`src/rtl/ram_portb_arbiter.sv`:
```
// ---------------------------------------------------------------------------
// ram_portb_arbiter
//
// Shares port B of the CPU's 1Kx16 dual-port RAM between two requesters:
//   requester 0 = display/video fetch, requester 1 = I/O DMA.
// At most one request is granted per cycle. The granted requester drives the
// RAM port B address/data/write-enable combinationally. Read data comes back
// one cycle later on the shared rdata bus, qualified by a per-requester
// registered valid strobe.
//
// Ports:
//   Clk              system clock, rising edge
//   Rst              asynchronous active-low reset
//   req0/req1        requests, held high until granted
//   we0/we1          1 = write, 0 = read
//   addr0/addr1      word addresses
//   wdata0/wdata1    write data
//   gnt0/gnt1        combinational grants (request accepted this cycle)
//   rvalid0/rvalid1  registered read-data valid per requester
//   rdata            shared read data (straight from ram_q)
//   ram_addr/ram_data/ram_we  to RAM port B
//   ram_q            RAM port B registered read data (1-cycle latency)
//
// Configuration macro:
//   RAM_ARB_FIXED_PRIORITY_EN  defined: requester 0 always wins contention.
//                              undefined (default): round-robin.
// ---------------------------------------------------------------------------
module ram_portb_arbiter #(
  parameter int ADDR_WIDTH = 10,
  parameter int DATA_WIDTH = 16
) (
  input  logic                  Clk,
  input  logic                  Rst,
  input  logic                  req0,
  input  logic                  req1,
  input  logic                  we0,
  input  logic                  we1,
  input  logic [ADDR_WIDTH-1:0] addr0,
  input  logic [ADDR_WIDTH-1:0] addr1,
  input  logic [DATA_WIDTH-1:0] wdata0,
  input  logic [DATA_WIDTH-1:0] wdata1,
  output logic                  gnt0,
  output logic                  gnt1,
  output logic                  rvalid0,
  output logic                  rvalid1,
  output logic [DATA_WIDTH-1:0] rdata,
  output logic [ADDR_WIDTH-1:0] ram_addr,
  output logic [DATA_WIDTH-1:0] ram_data,
  output logic                  ram_we,
  input  logic [DATA_WIDTH-1:0] ram_q
);

  typedef enum logic [1:0] {
    OWN_NONE = 2'd0,
    OWN_0    = 2'd1,
    OWN_1    = 2'd2
  } own_e;

  own_e                  rd_own_q, rd_own_d;
  logic [ADDR_WIDTH-1:0] addr_hold_q;
  logic [DATA_WIDTH-1:0] data_hold_q;

`ifndef RAM_ARB_FIXED_PRIORITY_EN
  // Last requester served; reset to 1 so requester 0 wins first contention.
  logic last_q, last_d;
`endif

  // Grants are gated by Rst so nothing is accepted while reset is asserted.
  always_comb begin
`ifdef RAM_ARB_FIXED_PRIORITY_EN
    gnt0 = Rst & req0;
    gnt1 = Rst & req1 & ~req0;
`else
    gnt0 = Rst & req0 & (~req1 | last_q);
    gnt1 = Rst & req1 & (~req0 | ~last_q);
`endif
  end

  // RAM port B drive. With no grant the bus holds its last driven value so
  // the RAM inputs do not toggle needlessly.
  always_comb begin
    ram_addr = addr_hold_q;
    ram_data = data_hold_q;
    ram_we   = 1'b0;
    rd_own_d = OWN_NONE;
    if (gnt0) begin
      ram_addr = addr0;
      ram_data = wdata0;
      ram_we   = we0;
      rd_own_d = we0 ? OWN_NONE : OWN_0;
    end else if (gnt1) begin
      ram_addr = addr1;
      ram_data = wdata1;
      ram_we   = we1;
      rd_own_d = we1 ? OWN_NONE : OWN_1;
    end
  end

`ifndef RAM_ARB_FIXED_PRIORITY_EN
  always_comb begin
    last_d = last_q;
    if (gnt0)      last_d = 1'b0;
    else if (gnt1) last_d = 1'b1;
  end
`endif

  // Grant stage -> read-return stage
  always_ff @(posedge Clk or negedge Rst) begin
    if (!Rst) begin
      rd_own_q    <= OWN_NONE;
      addr_hold_q <= '0;
      data_hold_q <= '0;
`ifndef RAM_ARB_FIXED_PRIORITY_EN
      last_q      <= 1'b1;
`endif
    end else begin
      rd_own_q    <= rd_own_d;
      addr_hold_q <= ram_addr;
      data_hold_q <= ram_data;
`ifndef RAM_ARB_FIXED_PRIORITY_EN
      last_q      <= last_d;
`endif
    end
  end

  // Read data arrives from the RAM's output register in the cycle after the
  // grant, exactly when rd_own_q names its owner.
  assign rvalid0 = (rd_own_q == OWN_0);
  assign rvalid1 = (rd_own_q == OWN_1);
  assign rdata   = ram_q;

endmodule

```
`config.mk`:
```
export PLATFORM = ihp-sg13g2
export DESIGN_NAME = ram_portb_arbiter
export DESIGN_NICKNAME = d
export VERILOG_FILES = /design/src/rtl/ram_portb_arbiter.sv
export SDC_FILE = /design/constraint.sdc
export NUM_CORES = 1
export LEC_CHECK = 0
export BUFFER_PORTS_ARGS = -buffer_cell sg13g2_buf_1
export CAP_MARGIN = 0
export CORE_MARGIN = 20
export CORE_UTILIZATION = 30
export CTS_CLUSTER_SIZE = 8
export DETAILED_ROUTE_END_ITERATION = 16
export HOLD_SLACK_MARGIN = 0.05
export PLACE_DENSITY_LB_ADDON = 0.3
export RECOVER_POWER = 50
export SETUP_SLACK_MARGIN = 0.5
export SLEW_MARGIN = 20
export SYNTH_ARGS = -nofsm -noshare
export SYNTH_HDL_FRONTEND = slang
export SYNTH_SLANG_ARGS = --single-unit
```
`constraint.sdc`:
```
create_clock -name Clk -period 2 [get_ports Clk]
set_input_delay 0.4 -clock Clk [delete_from_list [all_inputs] [get_ports Clk]]
set_output_delay 0.4 -clock Clk [all_outputs]
set_load 0.01 [all_outputs]
```
# Word level (Yosys, flattened, before mapping)
# Index checks and enable logic that the tools add are counted.
classes:
  eq_ne: 2
  n_mux: 12
  bitwise_logic: 9
  n_reduce_logical: 1
op_table:
  columns: ["cell", "count"]
  rows:
  - ["16-bit 2-to-1 mux", 2]
  - ["10-bit 2-to-1 mux", 2]
  - ["2-bit 2-to-1 mux", 3]
  - ["1-bit 2-to-1 mux", 5]
  - ["1-bit bitwise AND", 4]
  - ["1-bit inverter", 3]
  - ["2-bit by 1-bit == test with 1-bit output, second input constant", 1]
  - ["2-bit == test, second input constant", 1]
  - ["1-bit OR", 2]
  - ["2-bit nonzero test", 1]
totals:
  regBits: 29
  in_bits: 74
  output_inout_bits: 47
  wordCells: 28

# Logic depth before layout (Yosys ltp)
# Gate-level depths: netlist of run 1.
depth:
  ltp_word: 5
  ltp_mapped: 6
  depth_no_buf: 5

# Worst setup path after synthesis of run 1
# No wires, ideal clock.
synth_timing:
  path_type: "in2out"
  start: "in Rst"
  end: "out ram_addr[2]"
  t_arrival_ps: 1009
  t_required_ps: 1600
  slack_ps: 591
  stages: 6
  n_path_buf: 2
  cell_sequence: "nand2_2 -> a21oi_2 -> buf_8 -> buf_8 -> mux2_1 -> mux2_1"
synth_between:
  elab_chain_cells: 4
  word_cells_on_any_way: 6
  cone_classes: "2 x mux; 4 x bitwise"
synth_lines:
  columns: ["item", "line_no", "text"]
  rows:
  - ["start, declared", "33", "input logic Rst,"]
  - ["1-bit bitwise AND (2 in series)", "75", "gnt1 = Rst & req1 & (~req0 | ~last_q);"]
  - ["net gnt1", "43", "output logic gnt1,"]
  - ["10-bit 2-to-1 mux", "91", "end else if (gnt1) begin"]
  - ["10-bit 2-to-1 mux", "86", "if (gnt0) begin"]
  - ["end, declared", "47", "output logic [ADDR_WIDTH-1:0] ram_addr,"]
# The timed path passes the listed nets, and every way through them passes these cells.

# Worst setup path after layout of run 1
layout_timing:
  start: "in Rst"
  end: "reg last_q"
layout_between:
  elab_chain_cells: 3
  word_cells_on_any_way: 6
  cone_classes: "1 x mux; 4 x bitwise; 1 x reduce/logical"
layout_lines:
  columns: ["item", "line_no", "text"]
  rows:
  - ["1-bit bitwise AND, on equally long branches (2 in series)", "74, 75", null]
  - ["1-bit 2-to-1 mux / 2-bit nonzero test (equally long branches)", null, null]
  - ["end signal, assigned", "121", "last_q <= last_d;"]
  - ["end, declared", "65", "logic last_q, last_d;"]
# Several ways; a longest one is shown, not always the timed one.
# A chain may end at the register's enable or synchronous reset.

==> impl_metrics.ini, run 1 <==
[status]
run_status = finished, final reports clean

[power]
static-leakage-power_nw = 311.1
power_density_normalized_to_cell_area_nw_per_um2 = 419.5
worst_ir_drop_vdd_mv = 3.059

[timing]
final-max-slew-violation-count = 0
finalCritPeriodShare_pct = 94.47
worst_slew_pin_slew_ps = 245.1
hold_slack_ps = 305.1
drv_fanout = 0
clock.fmax_mhz = 529.3
skew_ps = 3.775
timing.setup.tns_ps = 0
max-slew-margin-rel_pct = 90.22
finalSetupViolations = 0
finalWorstPathRequiredPeriod_ps = 1889
grt_setup_unrepaired = yes
finalHoldViolations = 0

[worst_setup_path]
critical_path.most_common_cell = buf_1
worstPathCellList = buf_1 > nand2_2 > buf_1 > buf_1 > buf_1 > buf_1 > buf_1 > buf_1 > buf_1 > buf_1 > buf_1 > buf_1 > buf_1 > buf_1 > buf_1 > buf_1 > buf_1 > buf_1 > buf_2 > buf_1 > buf_1 > buf_2 > nand2_2 > o21ai_1
crit_path_top_delay_cell = buf_1
crit_path_max_fanout = 3
cp.buffers_inverters = 21
worstPathArrival_ps = 1980
cp_slowest_stage_delay_ps = 90
cp-start-kind = input pin
critPathTopFamily = buffers and inverters
end_kind = flip-flop
worst_ep_required_time_ps = 2090
critical_path_class = in2reg

[drt]
via_per_inst = 4.895
vias = 1346
antenna_violating_nets_post_route = 0
drc = 0
drt-wirelength-per-cell_um = 26.93
detailedRoute.firstPassIterationCount = 4
totalWireLength_um = 7406
drt-initial-drc-count = 48

[floorplan]
design.portCount = 121
fp.dieH_um = 135.4
die_x_um = 135.4
core_um2 = 8622
fp-row-count = 24
initial_standard_cell_utilization_of_the_core_pct = 31.65
tapcell.inserted = 0
floorplan_die_area_um2 = 18330

[logic_synthesis]
post-synth-top-area-fraction_pct = 52.06
syn_avg_cell_area_um2 = 23.32
yosys_warnings = 1
post_synth_inst_count = 117
synth-simple-area-share_pct = 2.194
synth_sequential_area_ratio_pct = 52.06
synthDominantAreaCellType = dfrbpq_1
synth_compound_gate_area_share_pct = 1.727
synthFlopType = dfrbpq_1
count_of_cell_types_in_the_netlist = 15
main_combinational_cell_family_by_area_after_synthesis = multiplexers
synthMuxAreaShare_pct = 34.57
synth.top_cells.by_area = dfrbpq_1 (52%), mux2_1 (35%), buf_1 (4.3%)
synth_xor_area_share_pct = 0
synth_fp_nets = 191
ys_ff_latch = 29
synth_area_um2 = 2729

[cts]
clkLatencyLatePin_ps = 220
holdBufCountCts = 0
clock-sinks = 29
clockBufferDepth = 2
cts_root_buf = buf_4
cts_max_level = 3
clk_pin_slew_ps = 40
total_clock_buffers_created_by_cts = 9
tritoncts_clock_tree = built

[final_layout]
drive_above_1_share_pct = 20.73
fillCellCount = 502
syn2layout_area_growth_pct = 50.73
diodes = 0
finalNetCount = 348

[grt]
grt_start_max_net_pins = 9
track_usage_pct = 5.638
global_route_wire_length_before_repair_um = 10600
number_of_antenna_violations_at_the_first_check_in_global_routing = 0
global_route_congestion_overflow_total = 0
number_of_global_route_vias_before_repair = 1508

[placed_design]
placement.io_buffers = 88
dp.final_hpwl_um = 5375
routability_congestion_estimate_from_global_placement = 0.5587

[hold_path]
worstHoldPathType = in2reg

[flow_run]
cap_viol_max_count = 0
-- worst reg2reg max path, delay by kind of cell (launching register included) --
family	cells	stage delay [ps]
flops	1	230
buf+inv	13	980
mux	2	270
compound gates	1	120
-- synth_stat cells, types with 2 or more instances --
| cell | count |
|---|---|
| buf_1 | 16 |
| buf_4 | 2 |
| buf_8 | 4 |
| dfrbpq_1 | 29 |
| inv_1 | 2 |
| mux2_1 | 52 |
| nand2_1 | 2 |
| nor2b_1 | 3 |
-- state kept, by name, summed over array words and instances (netlist names) --
name,cells
addr_hold_q,10
data_hold_q,16
rd_own_q,2
last_q,1
-- timing repair --
item / CTS / global route
setup endpoints to repair: 28 / 29
pin swaps: 1 / 1
gates resized for setup: 48 / 12
setup buffers: 50 / 15
gates cloned: 0 / 0
endpoints found under the hold margin: 0 / 0
-- stage by stage --
step	std cells	setup slack (ps)	power (mW)	utilization, %	instance area [um2]
2_1_floorplan	117	590.8	1.179	-	2729
3_3_place_gp	198	292.6	1.293	37.77	3257
3_5_place_dp	198	220.8	1.295	37.77	3257
4_1_cts	260	389.3	1.707	46.25	3988
5_1_grt	275	40.25	1.805	47.71	4113
6_report	275	110.6	1.725	47.71	4113
-- worst paths after layout --
check | start | to | slack, ps | cells past startpoint
max | Rst | last_q$_DFFE_PN1P_ | 110 | 24
min | we1 | rd_own_q[1]$_DFF_PN0_ | 310 | 2
max reg2reg | last_q$_DFFE_PN1P_ | data_hold_q[3]$_DFF_PN0_ | 280 | 16
min reg2reg | last_q$_DFFE_PN1P_ | last_q$_DFFE_PN1P_ | 330 | 2
max in group asynchronous | Rst | addr_hold_q[8]$_DFF_PN0_ | 900 | 5
min in group asynchronous | Rst | data_hold_q[9]$_DFF_PN0_ | 680 | 3
-- final cells by class --
class | count | area [um2] | share of cell area (%)
Clock buffer | 9 | 130.6 | 3.176
Sequential cell | 29 | 1421 | 34.54
Timing Repair Buffer | 168 | 1470 | 35.73
Inverter | 3 | 18.14 | 0.4411
Clock inverter | 3 | 16.33 | 0.3970
Multi-Input combinational cell | 63 | 1058 | 25.72
-- metal layers --
layer	track usage, %	routed length (um)
Metal5	0	0
Metal2	15.01	4298
Metal4	0.02615	159
Metal3	8.355	2948
-- logic make-up (layout without fill, tap and decap cells) --
group / Yosys count / count (layout)
compound gates: 4 / 4
buf+inv: 25 / 183
flops: 29 / 29
mux: 52 / 52
simple gates: 7 / 7
-- where the power goes --
part	internal [mW]	switching, mW
Clock	0.169	0.146
Combinational	0.280	0.180
Sequential	0.928	0.0224
-- cell usage in the layout, fill, tap and decap left out --
cell,Yosys,routed
a21o_1,1,1
a21oi_2,1,1
a22oi_1,1,1
buf_1,16,125
buf_16,0,1
buf_2,0,32
buf_4,2,10
buf_8,4,9
dfrbpq_1,29,29
inv_1,2,5
inv_2,1,1
mux2_1,52,52
nand2_2,1,3
nor2_1,1,1
nor2b_1,3,3
o21ai_1,1,1
Power figures use the tool's default switching activity.
==> inputs of run 2 (changes only) <==
Settings changed: ABC_AREA from default to 1.
==> run 2 against run 1 <==
  * First-iteration DRC count is 52% higher
  * Sequential power shrank 3.4%
  * Critical endpoint is now ram_data[15]
  * Register-to-register slack improved by 660 ps
  * Die area rose by 9.5%
  * Final area is 7.1% higher
  * Final cell count rose by 29%
  * Synthesized area increased by 14%
  * Combinational power decreased by 9.3%
  * Routed wire length increased by 5.9%
  * Largest cell class is now sequential cells
==> impl_metrics.ini, run 2 <==
[hold_path]
hold_path.startpoint = we1
timing.hold.worst_endpoint = rd_own_q[1]$_DFF_PN0_
hold_path_depth = 2
worstHoldPathType = in2reg

[drt]
via_per_inst = 4.786
vias = 1699
antenna_violating_nets_post_route = 0
drt-wirelength-per-cell_um = 22.09
drt-initial-drc-count = 73
detailedRoute.firstPassIterationCount = 4
drc = 0
totalWireLength_um = 7841

[power]
p_comb_share_pct = 25.4
sw_ratio_pct = 20.96
switching_power_mw = 0.3447
clock_power_share_pct = 18.8
worst_ir_drop_vdd_mv = 3.475
seq_power_share_pct = 55.8
power_density_normalized_to_cell_area_nw_per_um2 = 373.6
power.internal_mw = 1.300
static-leakage-power_nw = 371.0

[timing]
max-slew-margin-rel_pct = 91.22
skew_ps = 4.643
timing.setup.tns_ps = 0
final-max-slew-violation-count = 0
clock.fmax_mhz = 617.6
finalCritPeriodShare_pct = 80.95
drv_fanout = 0
finalHoldViolations = 0
grt_setup_unrepaired = yes
finalWorstPathRequiredPeriod_ps = 1619
finalSetupViolations = 0
worst_slew_pin_slew_ps = 220.3

[floorplan]
core_um2 = 9954
tapcell.inserted = 0
floorplan_die_area_um2 = 20060
initial_standard_cell_utilization_of_the_core_pct = 31.13
fp.dieH_um = 141.6
die_x_um = 141.6
design.portCount = 121
fp-row-count = 26

[grt]
global_route_congestion_overflow_total = 0
number_of_global_route_vias_before_repair = 1762
number_of_antenna_violations_at_the_first_check_in_global_routing = 0
track_usage_pct = 5.327
grt_start_max_net_pins = 9
global_route_wire_length_before_repair_um = 11390

[worst_setup_path]
end_kind = output pin
worst_r2r_endpoint = data_hold_q[4]$_DFF_PN0_
ff2ff_path_depth = 10
critical_path.reg2reg.startpoint = last_q$_DFFE_PN1P_
cp-start-kind = input pin
worstPathCellList = buf_1 > nand2_1 > inv_4 > nand2_1 > buf_1 > buf_16 > nand2b_1 > nand3_1 > nand2_1 > buf_2
worstPathArrival_ps = 1220
crit_path_top_delay_cell = buf_1
critical_path_class = in2out
cp.buffers_inverters = 5
worst_ep_required_time_ps = 1600
critical_path.most_common_cell = nand2_1
critPathTopFamily = buffers and inverters
cp_slowest_stage_delay_ps = 140
crit_path_max_fanout = 8
worst-r2r-setup-slack_ps = 940

[logic_synthesis]
post_synth_inst_count = 230
count_of_cell_types_in_the_netlist = 16
synth_fp_nets = 304
post-synth-top-area-fraction_pct = 45.84
ys_ff_latch = 29
syn_avg_cell_area_um2 = 13.47
synthFlopType = dfrbpq_1
ys_top_cells_by_count = nand2_1 (53), nand3_1 (52), dfrbpq_1 (29)
synthDominantAreaCellType = dfrbpq_1
synth_most_common_cell = nand2_1
synth_sequential_area_ratio_pct = 45.84
synth.top_cells.by_area = dfrbpq_1 (46%), nand3_1 (15%), nand2_1 (12%)
synth_area_um2 = 3099
yosys_warnings = 1

[final_layout]
finalNetCount = 428
regMostFlops = data_hold_q
layout_commonest_cell = buf_1
syn2layout_area_growth_pct = 42.10
layout.cells.most_common_list = buf_1 (90), nand3_1 (52), nand2_1 (46)
final-instance-count-excl-fill = 355
largest_register_ff_count = 16
drive_above_1_share_pct = 23.94
largestRegisters = data_hold_q x16, addr_hold_q x10, rd_own_q x2
diodes = 0

[flow_run]
cap_viol_max_count = 0

[status]
run_status = finished, final reports clean

[placed_design]
dp.final_hpwl_um = 6306
placement.io_buffers = 88
routability_congestion_estimate_from_global_placement = 0.5299
place_inst = 312

[cts]
clockBufferDepth = 2
clk_pin_slew_ps = 40
total_clock_buffers_created_by_cts = 9
clkLatencyLatePin_ps = 220
cts_root_buf = buf_4
tritoncts_clock_tree = built
cts_max_level = 3
clock-sinks = 29
==> run 2: cell types whose count changed after synthesis, sizes merged, moves of 6 or more <==
cell / change
buf: +6
inv: +28
mux2: -52
nand2: +54
nand2b: +26
nand3: +52
==> run 2: routing by layer <==
layer | vias up | wire length, um | GRT usage (%)
Metal4 | 0 | 40 | 0.02366
Metal3 | 10 | 3659 | 8.901
Metal5 | - | 0 | 0
Metal1 | 970 | - | -
Metal2 | 719 | 4141 | 12.85
==> run 2: timing repair <==
item                       in CTS  in global routing
setup endpoints to repair      27                 27
setup buffers                  11                 20
gates resized for setup        42                 52
pin swaps                       4                  9
hold buffers                    0                  0
==> run 2: how the worst max path moves through the flow <==
stage               start           end  cells past startpoint
global placement     req0   ram_addr[2]                      8
CTS                  req0  ram_data[15]                      8
detailed placement   req0   ram_addr[7]                      8
global route          Rst  ram_data[15]                     10
finish                Rst  ram_data[15]                     10
floorplan            req0        ram_we                      6
==> run 2: cells by family (layout without fill, tap and decap cells) <==
logic type             Yosys count  after routing  synth area share [%]
and+or+nand+nor                139            139                 39.46
buffers and inverters           59            184                 13.64
DFF                             29             29                 45.84
AOI/OAI and AO/OA                3              3                 1.054
==> run 2: layout make-up <==
| class | count | area (um2) |
|---|---|---|
| multi-input combinational | 142 | 1276 |
| clock inverter | 3 | 16.33 |
| sequential | 29 | 1422 |
| inverter | 31 | 185.1 |
| clock buffer | 9 | 130.6 |
| timing repair buffer | 141 | 1374 |
| fill | 644 | 5550 |
==> run 2: power by group through the flow <==
stage          logic (mW)  registers, mW  clock network (mW)
2_1_floorplan       0.200          0.922                   0
3_3_place_gp        0.315          0.924                   0
3_5_place_dp        0.314          0.925                   0
4_1_cts             0.353          0.918               0.318
5_1_grt             0.460          0.922               0.348
6_report            0.418          0.918               0.309
==> run 2: metrics by stage <==
stage	power (mW)	util [%]	cell area (um2)	hold WS, ps	worst slack [ps]
6_report	1.645	44.24	4404	305.7	380.9
5_1_grt	1.730	44.24	4404	286.9	233.1
4_1_cts	1.588	40.69	4050	294.6	498.3
3_5_place_dp	1.238	36.71	3654	314.4	307.9
3_3_place_gp	1.239	36.71	3654	343.7	340.5
2_1_floorplan	1.122	-	3099	301.6	715.5
==> inputs of run 3 (changes only) <==
Clock period 2 ns to 1.31 ns, I/O delays scaled along.
==> run 3 against run 2 <==
  * Hold slack got worse by 140 ps
  * Largest power group unchanged
  * Utilization increased by 0.055 points
  * Count of clock-buffer cells in the layout did not move
  * Register-to-register slack got worse by 510 ps
  * Combinational power is 50% higher
  * Setup slack worse by 370 ps
  * Via count increased by 1.2%
  * Non-clock buffer count shrank 8
  * Die area did not move
  * Critical path depth unchanged
  * Largest cell class unchanged
==> impl_metrics.ini, run 3 (synthesized netlist as in run 2, its figures left out) <==
[timing]
clock.fmax_mhz = 768.7
final-max-slew-violation-count = 0
finalHoldViolations = 0
worst_slew_pin_slew_ps = 230.3
drv_fanout = 0
post-route-worst-setup-slack_ps = 9.079
timing.setup.tns_ps = 0
max-slew-margin-rel_pct = 90.81
hold_slack_ps = 169.7
grt_setup_unrepaired = yes
finalCritPeriodShare_pct = 99.31
skew_ps = 3.920
finalSetupViolations = 0
finalWorstPathRequiredPeriod_ps = 1301

[cts]
cts_root_buf = buf_4
clkLatencyLatePin_ps = 220
clk_pin_slew_ps = 40
tritoncts_clock_tree = built
clock-sinks = 29
clockBufferDepth = 2
holdBufCountCts = 0
cts_max_level = 3
total_clock_buffers_created_by_cts = 9

[worst_setup_path]
cp-start-kind = input pin
worstPathArrival_ps = 1040
worst-r2r-setup-slack_ps = 430
worst_ep_required_time_ps = 1050
end_kind = output pin
critical_path.startpoint = Rst
critical_path.reg2reg.startpoint = last_q$_DFFE_PN1P_
crit_path_max_fanout = 8
critical_path_class = in2out

[drt]
totalWireLength_um = 8049
drt-initial-drc-count = 50
detailedRoute.firstPassIterationCount = 4
drt-wirelength-per-cell_um = 23.20
vias = 1720
total_metal4_wirelength_after_detailed_routing_um = 104
wl_metal2_um = 4512
antenna_violating_nets_post_route = 0
via_per_inst = 4.957
drc = 0
wl_metal3_um = 3432

[placed_design]
placement.io_buffers = 88
routability_congestion_estimate_from_global_placement = 0.5287
dp_worst_setup_slack_ps = -11.90
dp.final_hpwl_um = 6414

[final_layout]
fillCellCount = 649
multi_input_gate_area_in_the_final_layout_um2 = 1321
drive_above_1_share_pct = 28.53
diodes = 0
finalNetCount = 420
largestRegisters = data_hold_q x16, addr_hold_q x10, rd_own_q x2
layout.cells.most_common_list = buf_1 (81), nand3_1 (52), nand2_1 (36)
utilization_pct = 44.29
regMostFlops = data_hold_q
sequential_cell_area_um2 = 1422
largest_register_ff_count = 16
layout_commonest_cell = buf_1
syn2layout_area_growth_pct = 42.27

[grt]
track_usage_pct = 5.654
number_of_global_route_vias_before_repair = 1839
global_route_wire_length_before_repair_um = 11960
number_of_antenna_violations_at_the_first_check_in_global_routing = 0
grt_start_max_net_pins = 9
global_route_congestion_overflow_total = 0

[floorplan]
design.portCount = 121
floorplan_die_area_um2 = 20060
initial_standard_cell_utilization_of_the_core_pct = 31.13
tapcell.inserted = 0
fp.dieH_um = 141.6
fp-row-count = 26
core_um2 = 9954
die_x_um = 141.6

[hold_path]
worstHoldPathType = in2reg
hold_path.startpoint = we1

[power]
power_density_normalized_to_cell_area_nw_per_um2 = 569.0
worst_ir_drop_vdd_mv = 4.245
report.power.total_mw = 2.509
static-leakage-power_nw = 370.6

[flow_run]
cap_viol_max_count = 0

[status]
run_status = finished, final reports clean
## run 3: area by class of cell
type	instances	area share, %
Clock inverter	3	0.3704
Multi-Input combinational cell	142	29.96
Clock buffer	9	2.963
Inverter	31	4.321
Timing Repair Buffer	133	30.12
Sequential cell	29	32.26
## run 3: timing repair
action	CTS	global route
pin swaps	5	7
setup endpoints to repair	64	58
setup buffers	7	9
cloned	0	0
gates resized for setup	52	12
## run 3: routing by layer
metal	share of wire, %	vias to the layer above	global-route usage (%)
Metal3	43	22	8.669
Metal2	56	744	14.69
Metal4	1.3	0	0
Metal1	-	954	-
Metal5	0	-	0
## run 3: where the power goes
group	total, mW	internal [mW]	switching (mW)
registers	1.40	1.38	0.0209
clock network	0.477	0.257	0.219
logic	0.629	0.332	0.297
total	2.51	1.97	0.537
## run 3: stage by stage
stage / instance area [um2] / cells
floorplan: 3193 / 230
global placement: 3841 / 319
detailed placement: 3841 / 319
CTS: 4275 / 338
global route: 4409 / 347
finish: 4409 / 347
## run 3: final timing paths
| kind | end | cells past startpoint |
|---|---|---|
| max | ram_data[15] | 10 |
| min | rd_own_q[1]$_DFF_PN0_ | 2 |
| max reg2reg | data_hold_q[6]$_DFF_PN0_ | 9 |
| min reg2reg | data_hold_q[1]$_DFF_PN0_ | 3 |
| max in group asynchronous | data_hold_q[12]$_DFF_PN0_ | 4 |
| min in group asynchronous | last_q$_DFFE_PN1P_ | 2 |
## run 3: critical path: stages
cell      delay (ps)
buf_1            110
nand2_2           90
inv_4             60
nand2_2           70
buf_2            100
buf_8             90
nand2b_1          40
nand3_1           90
nand2_2           50
buf_2             90
